<file path="src/rtl/score_keeper.sv">
// Pong game-flow controller: serve delay, play and game-over sequencing plus the
// two player score registers feeding the score display stage.
module score_keeper #(
  parameter int WIN_SCORE          = 11,
  parameter int SERVE_DELAY_FRAMES = 60
) (
  input  logic       clk_i,
  input  logic       rst_i,
  input  logic       frame_tick_i,
  input  logic       start_i,
  input  logic       goal_player_1_i,
  input  logic       goal_player_2_i,
  output logic [5:0] score_player_1_o,
  output logic [5:0] score_player_2_o,
  output logic       serve_o,
  output logic       serve_dir_o,
  output logic       ball_enable_o,
  output logic       game_over_o,
  output logic       winner_o
);

  localparam logic [5:0] WIN_VAL  = 6'(WIN_SCORE);
  localparam logic [7:0] DLY_LAST = 8'(SERVE_DELAY_FRAMES - 1);

  typedef enum logic [2:0] {
    S_IDLE,
    S_SERVE_WAIT,
    S_SERVE,
    S_PLAY,
    S_GAME_OVER
  } state_t;

  state_t     r_state;
  logic [7:0] r_frame_cnt;
  logic [5:0] r_score_1;
  logic [5:0] r_score_2;
  logic       r_serve;
  logic       r_serve_dir;
  logic       r_ball_en;
  logic       r_game_over;
  logic       r_winner;

  logic [5:0] w_score_1_inc;
  logic [5:0] w_score_2_inc;

  assign w_score_1_inc = r_score_1 + 6'd1;
  assign w_score_2_inc = r_score_2 + 6'd1;

  always_ff @(posedge clk_i or posedge rst_i) begin
    if (rst_i) begin
      r_state     <= S_IDLE;
      r_frame_cnt <= 8'd0;
      r_score_1   <= 6'd0;
      r_score_2   <= 6'd0;
      r_serve     <= 1'b0;
      r_serve_dir <= 1'b0;
      r_ball_en   <= 1'b0;
      r_game_over <= 1'b0;
      r_winner    <= 1'b0;
    end else begin
      r_serve <= 1'b0;
      case (r_state)
        S_IDLE: begin
          if (start_i) begin
            r_state     <= S_SERVE_WAIT;
            r_frame_cnt <= 8'd0;
          end
        end
        S_SERVE_WAIT: begin
          if (frame_tick_i) begin
            if (r_frame_cnt == DLY_LAST) begin
              r_state <= S_SERVE;
              r_serve <= 1'b1;
            end else begin
              r_frame_cnt <= r_frame_cnt + 8'd1;
            end
          end
        end
        S_SERVE: begin
          r_state   <= S_PLAY;
          r_ball_en <= 1'b1;
        end
        S_PLAY: begin
          // Simultaneous goals are a let: replay the serve without scoring.
          if (goal_player_1_i && goal_player_2_i) begin
            r_state     <= S_SERVE_WAIT;
            r_frame_cnt <= 8'd0;
            r_ball_en   <= 1'b0;
          end else if (goal_player_1_i) begin
            r_score_1   <= w_score_1_inc;
            r_serve_dir <= 1'b1;
            r_ball_en   <= 1'b0;
            if (w_score_1_inc == WIN_VAL) begin
              r_state     <= S_GAME_OVER;
              r_game_over <= 1'b1;
              r_winner    <= 1'b0;
            end else begin
              r_state     <= S_SERVE_WAIT;
              r_frame_cnt <= 8'd0;
            end
          end else if (goal_player_2_i) begin
            r_score_2   <= w_score_2_inc;
            r_serve_dir <= 1'b0;
            r_ball_en   <= 1'b0;
            if (w_score_2_inc == WIN_VAL) begin
              r_state     <= S_GAME_OVER;
              r_game_over <= 1'b1;
              r_winner    <= 1'b1;
            end else begin
              r_state     <= S_SERVE_WAIT;
              r_frame_cnt <= 8'd0;
            end
          end
        end
        S_GAME_OVER: begin
          if (start_i) begin
            r_state     <= S_SERVE_WAIT;
            r_frame_cnt <= 8'd0;
            r_score_1   <= 6'd0;
            r_score_2   <= 6'd0;
            r_serve_dir <= 1'b0;
            r_winner    <= 1'b0;
            r_game_over <= 1'b0;
          end
        end
        default: r_state <= S_IDLE;
      endcase
    end
  end

  assign score_player_1_o = r_score_1;
  assign score_player_2_o = r_score_2;
  assign serve_o          = r_serve;
  assign serve_dir_o      = r_serve_dir;
  assign ball_enable_o    = r_ball_en;
  assign game_over_o      = r_game_over;
  assign winner_o         = r_winner;

endmodule

</file>
<file path="config.mk">
export PLATFORM = ihp-sg13g2
export DESIGN_NAME = score_keeper
export DESIGN_NICKNAME = d
export VERILOG_FILES = /design/src/rtl/score_keeper.sv
export SDC_FILE = /design/constraint.sdc
export NUM_CORES = 1
export LEC_CHECK = 0
export BUFFER_PORTS_ARGS = -buffer_cell sg13g2_buf_1
export CAP_MARGIN = 20
export CORE_UTILIZATION = 30
export CTS_CLUSTER_SIZE = 8
export DETAILED_ROUTE_END_ITERATION = 10
export GPL_TIMING_DRIVEN = 0
export SYNTH_ARGS = -nofsm -noshare
export SYNTH_HDL_FRONTEND = slang
export SYNTH_SLANG_ARGS = --single-unit
</file>
<file path="constraint.sdc">
create_clock -name clk_i -period 1.68 [get_ports clk_i]
set_input_delay 0.168 -clock clk_i [delete_from_list [all_inputs] [get_ports clk_i]]
set_output_delay 0.168 -clock clk_i [all_outputs]
set_load 0.02 [all_outputs]
</file>
# Word-level counts from Yosys, hierarchy flattened

Index checks and enable logic that the tools add are counted.

$add $sub $neg: 3
Equality and inequality tests: 22
Muxes and demuxes: 47
Reduce and logical (&&, ||, !) cells: 13

Operator list:

| operator              | count |
|---|---|
| $mux W8               | 8 |
| $mux W6               | 6 |
| $mux W3               | 8 |
| $pmux W6 S2           | 2 |
| $pmux W8 S3           | 1 |
| $mux W1               | 17 |
| $ne A2 B2 Y1 const B  | 8 |
| $add A6 B1 Y6 const B | 2 |
| $eq A6 B4 Y1 const B  | 2 |
| $ne A4 B4 Y1 const B  | 3 |
| $pmux W3 S4           | 1 |
| $reduce_and A4 Y1     | 3 |
| $ne A3 B3 Y1 const B  | 3 |
| $add A8 B1 Y8 const B | 1 |
| $eq A8 B6 Y1 const B  | 1 |
| $pmux W1 S2           | 4 |
| $reduce_and A7 Y1     | 1 |
| $eq A3 B2 Y1 const B  | 2 |
| $reduce_and A6 Y1     | 1 |
| $reduce_and A5 Y1     | 1 |
| $reduce_bool A2 Y1    | 2 |
| $eq A3 B1 Y1 const B  | 1 |
| $eq A3 B3 Y1 const B  | 1 |
| $logic_not A3 Y1      | 1 |
| 5 further kinds       | 5 |

Flip-flop bits (word level): 28
Input port bits: 6
Output and inout port bits: 17
Logic and storage cells: 94

# Logic depth before layout (Yosys ltp)

Depth after elaboration: 7
Mapped depth: 7
Depth with buffers taken out: 5

# Worst setup path after synthesis

Ideal clock, no wire load.

Kind: register to register
From: reg r_state[1]
To: reg r_score_1[5] (netlist: score_player_1_o[5])
Library setup time: 0.125 ns
Arrival time: 0.970 ns
Data required time: 1.555 ns
Path slack: 0.585 ns
Stages on the path, launching flop included: 8
Buffers on the path: 2
Period minus slack after synthesis: 1.095 ns
Cells stage by stage: dfrbpq_1 buf_8 nand3b_1 buf_4 nor4_2 nand3_1 a221oi_1 a21oi_1

Cells in the longest elaborated chain, start to end: 3
Elaborated cells on any way between the ends: 8
Those cells by class: eq/ne: 5; mux: 1; reduce/logical: 2

Ends and longest elaborated chain:

| element                                                      | line | RTL |
|---|---|---|
| start, declared                                              | 33   | `state_t r_state;` |
| start signal, assigned                                       | 51   | `r_state <= S_IDLE;` |
| start signal, assigned                                       | 65   | `r_state <= S_SERVE_WAIT;` |
| start signal, assigned                                       | 72   | `r_state <= S_SERVE;` |
| $eq A3 B2 Y1 or $eq A3 B3 Y1 (tied branches)                 | 62   | `case (r_state)` |
| $ne A2 B2 Y1 (no line) or $reduce_bool A2 Y1 (tied branches) | -    |  |
| $reduce_and A4 Y1 (no line)                                  | -    |  |
| end signal, assigned                                         | 90   | `r_score_1 <= w_score_1_inc;` |
| end, declared                                                | 35   | `logic [5:0] r_score_1;` |

Several ways; a longest one is shown, not always the timed one.
A chain may end at the register's enable or synchronous reset.

# Final worst setup path

Same ends and word-level chain as after synthesis.

==> summary.md <==
| Metric | Value |
|---|---|
| Run status | `finished clean` |
| Vias in the first global route | `1,404` |
| Crit. Startpoint | `r_state[1]` |
| Hold WC Path Type | `in -> reg` |
| Register area share after synthesis | `between 40% and 50%` |
| DRT Wirelength | `5.269 mm` |
| Hold WS | `~190 ps` |
| Unrepaired setup endpoints after global routing | `false` |
| CP dominant cell by count | `buf_1` |
| Mapped Area | `~0.0029 sq mm` |
| Worst Setup End Kind | `register` |
| Largest net degree at the start of global routing | `9` |
| PD cells | `roughly 620 mW/mm^2` |
| Reg2reg end | `score_player_1_o[5]` |
| Area leader, netlist | `dfrbpq_1` |
| Final Critical Period | `1480 ps` |
| # setup viols final | `0` |
| Path type of the worst setup path | `reg -> reg` |
| Max Freq | `around 680 MHz` |
| Synth area leaders | `dfrbpq_1 (48%), a21oi_1 (7.6%), o21ai_1 (5.7%)` |
| Wire length per cell | `23.52 um` |
| Max-cap viol count | `0` |
| Antenna violations before repair | `0` |
| Fin area | `~0.0032 sq mm` |
| Final GP Congestion | `~0.48` |
| Cell variety after synth | `26` |
| Mean post-synth cell area | `approximately 15 sq um` |
| Clk slew on worst S/H paths | `50 ps` |
| Worst Path Required | `1760 ps` |
| Root Driver | `buf_4` |
| Area of the core | `approximately 0.0092 sq mm` |
| Die X | `~130 um` |
| CP top delay family | `simple AND/OR/NAND/NOR gates` |
| # H-tree levels | `2` |
| Die area | `0.01767 sq mm` |
| Dpl cell area | `~0.0031 sq mm` |
| Max-fanout violation count | `0` |
| WP buf/inv | `4` |
| Share of layout cells above drive strength 1 | `5.357%` |
| Startpoint types | `register` |
| Clock Path Buffers | `2` |
| Max IR drop VDD | `3.205 mV` |
| First-pass iteration count of the detailed router | `4` |
| Top fanout value on the critical path | `8` |
| IO Port Bufs | `22` |
| DRC violations left | `0` |
| CP Cell Sequence | `buf_8, buf_1, nand3b_1, buf_4, buf_1, nor4_2, nand3_1, a221oi_1, a21oi_1` |
| First-pass GRT wire length | `8.467 mm` |
| Clk sinks | `28` |
| Synthesis-stage register bit count | `28` |
| Top FF cell, synth | `dfrbpq_1` |
| Setup Skew | `roughly 4.8 ps` |
| Total track usage | `4.299%` |
| Multi-input gate area | `~0.0013 sq mm` |
| FILL cells | `a little over 600` |
| Overflow after GRT | `0` |
| Initial Utilization | `between 30% and 40%` |
| Worst-Margin Slew | `slightly below 400 ps` |
| Nets@finish | `about 230` |
| Commonest cells post-synth | `dfrbpq_1 (28), a21oi_1 (24), nor2_1 (20), o21ai_1 (18), nand2_1 (17)` |
| Top-count cell post-synth | `dfrbpq_1` |
| Syn nets | `195` |
| Final hold vios | `0` |
| TritonCTS clock tree | `done` |
| Fin. max-slew vios | `0` |
| Area grow syn2layout | `10.09%` |
| Yosys top cell area share | `47.67%` |
| Crit path max-delay cell type | `dfrbpq_1` |
| Critical Path Max Stage Delay | `210 ps` |
| Final cycle utilization of the critical path | `between 80% and 90%` |
| Num ports | `23` |
| Yosys warns | `1` |
| Die Ht | `around 130 um` |
| DR vias | `roughly 1,400` |
| Antenna viol nets, final | `0` |
| Final Util | `approximately a third` |
| Total negative setup slack | `0 ps` |
| Slew margin rel. | `84.51%` |
| Gate Count Post-Synth | `189` |
| Via density | `about 6.3` |
| Iter 0 DRT Violations | `a little under 70` |
| Setup crit end | `score_player_1_o[5]` |
| Instance count on the critical path | `9` |
| Cts bufs inserted | `5` |
| Critical Path AT | `~1600 ps` |
| Worst-skew pair later-pin latency | `roughly 200 ps` |
| Tap Count | `0` |
| Leakage | `slightly below 0.4 uW` |
| # diodes | `0` |
| Worst reg2reg path startpoint | `r_state[1]` |
| FF/Latch Area | `0.001372 sq mm` |
| Row count | `25` |
| Path depth of the worst reg2reg path | `9` |
| CTS resizes | `0` |
| HPWL Detailed | `around 4 mm` |
| R2R setup slack | `around 200 ps` |
## cell usage in the layout, fill, tap and decap left out
cell type | Yosys | final
a21o_1 | 3 | 3
a21oi_1 | 24 | 24
a221oi_1 | 1 | 1
a22oi_1 | 6 | 6
and2_1 | 5 | 5
and3_1 | 3 | 3
buf_1 | 1 | 31
buf_2 | 1 | 1
buf_4 | 1 | 6
buf_8 | 2 | 2
dfrbpq_1 | 28 | 28
inv_1 | 15 | 15
mux2_1 | 7 | 7
nand2_1 | 17 | 17
nand2b_1 | 8 | 8
nand3_1 | 9 | 9
nand3b_1 | 1 | 1
nand4_1 | 5 | 5
nor2_1 | 20 | 20
nor2b_1 | 4 | 4
nor3_1 | 4 | 4
nor4_1 | 2 | 2
nor4_2 | 1 | 1
o21ai_1 | 18 | 18
or2_1 | 1 | 1
or2_2 | 2 | 2
## routing by layer
metal   vias up  GRT usage, %  wire length (um)
Metal2      628         10.86              2655
Metal4        0             0               107
Metal5        -             0                 0
Metal3       25         6.820              2506
Metal1      748             -                 -
## worst reg2reg max path, stage delays in order (launching register included)
cell	delay (ps)
dfrbpq_1	210
buf_8	80
buf_1	140
nand3b_1	120
buf_4	100
buf_1	140
nor4_2	210
nand3_1	150
a221oi_1	150
a21oi_1	60
## where the power goes
group / switching (uW) / internal [uW] / total [uW]
combinational: 278 / 204 / 482
sequential: 111 / 1140 / 1250
clock: 136 / 110 / 246
total: 525 / 1450 / 1980
## state kept, by name, summed over array words and instances, names as in the netlist
name and cells:
r_frame_cnt 8, score_player_1_o 6, score_player_2_o 6, r_state 3, ball_enable_o 1, game_over_o 1, serve_dir_o 1, serve_o 1
winner_o 1
## how the worst min path moves through the flow
stage,start,end,slack [ps],depth (start not counted)
floorplan,goal_player_1_i,serve_dir_o,270,2
global placement,ball_enable_o,ball_enable_o,280,2
detailed placement,ball_enable_o,ball_enable_o,290,2
CTS,frame_tick_i,r_frame_cnt[0],180,3
global route,frame_tick_i,r_frame_cnt[0],200,3
finish,frame_tick_i,r_frame_cnt[0],190,3
## cell families (layout without fill, tap and decap cells)
logic type	after synthesis	count (layout)	share of synthesized area (%)
and+or+nand+nor	82	82	25.03
AOI/OAI and AO/OA	52	52	17.33
DFF	28	28	47.67
buffers and inverters	20	55	5.549
muxes	7	7	4.414
## final cells by class
cell class	count	share of cell area (%)
multi-input cells	141	42.50
clock buffers	5	2.291
plain buffers	5	2.463
repair buffers	30	6.873
flip-flops and latches	28	43.30
inverters	15	2.577
## per-stage QoR
stage,cells,total power [uW],setup WS [ps]
3_5_place_dp,219,1746,163.9
6_report,224,1978,200.1
2_1_floorplan,189,1592,585.3
4_1_cts,224,1994,150.2
3_3_place_gp,211,1716,457.0
5_1_grt,224,2093,23.98
## timing repair
item                       in CTS  in global routing
setup buffers                   0                  0
setup endpoints to repair       0                  1
hold buffers                    0                  0
No activity file was read; power rests on OpenSTA's default activity.
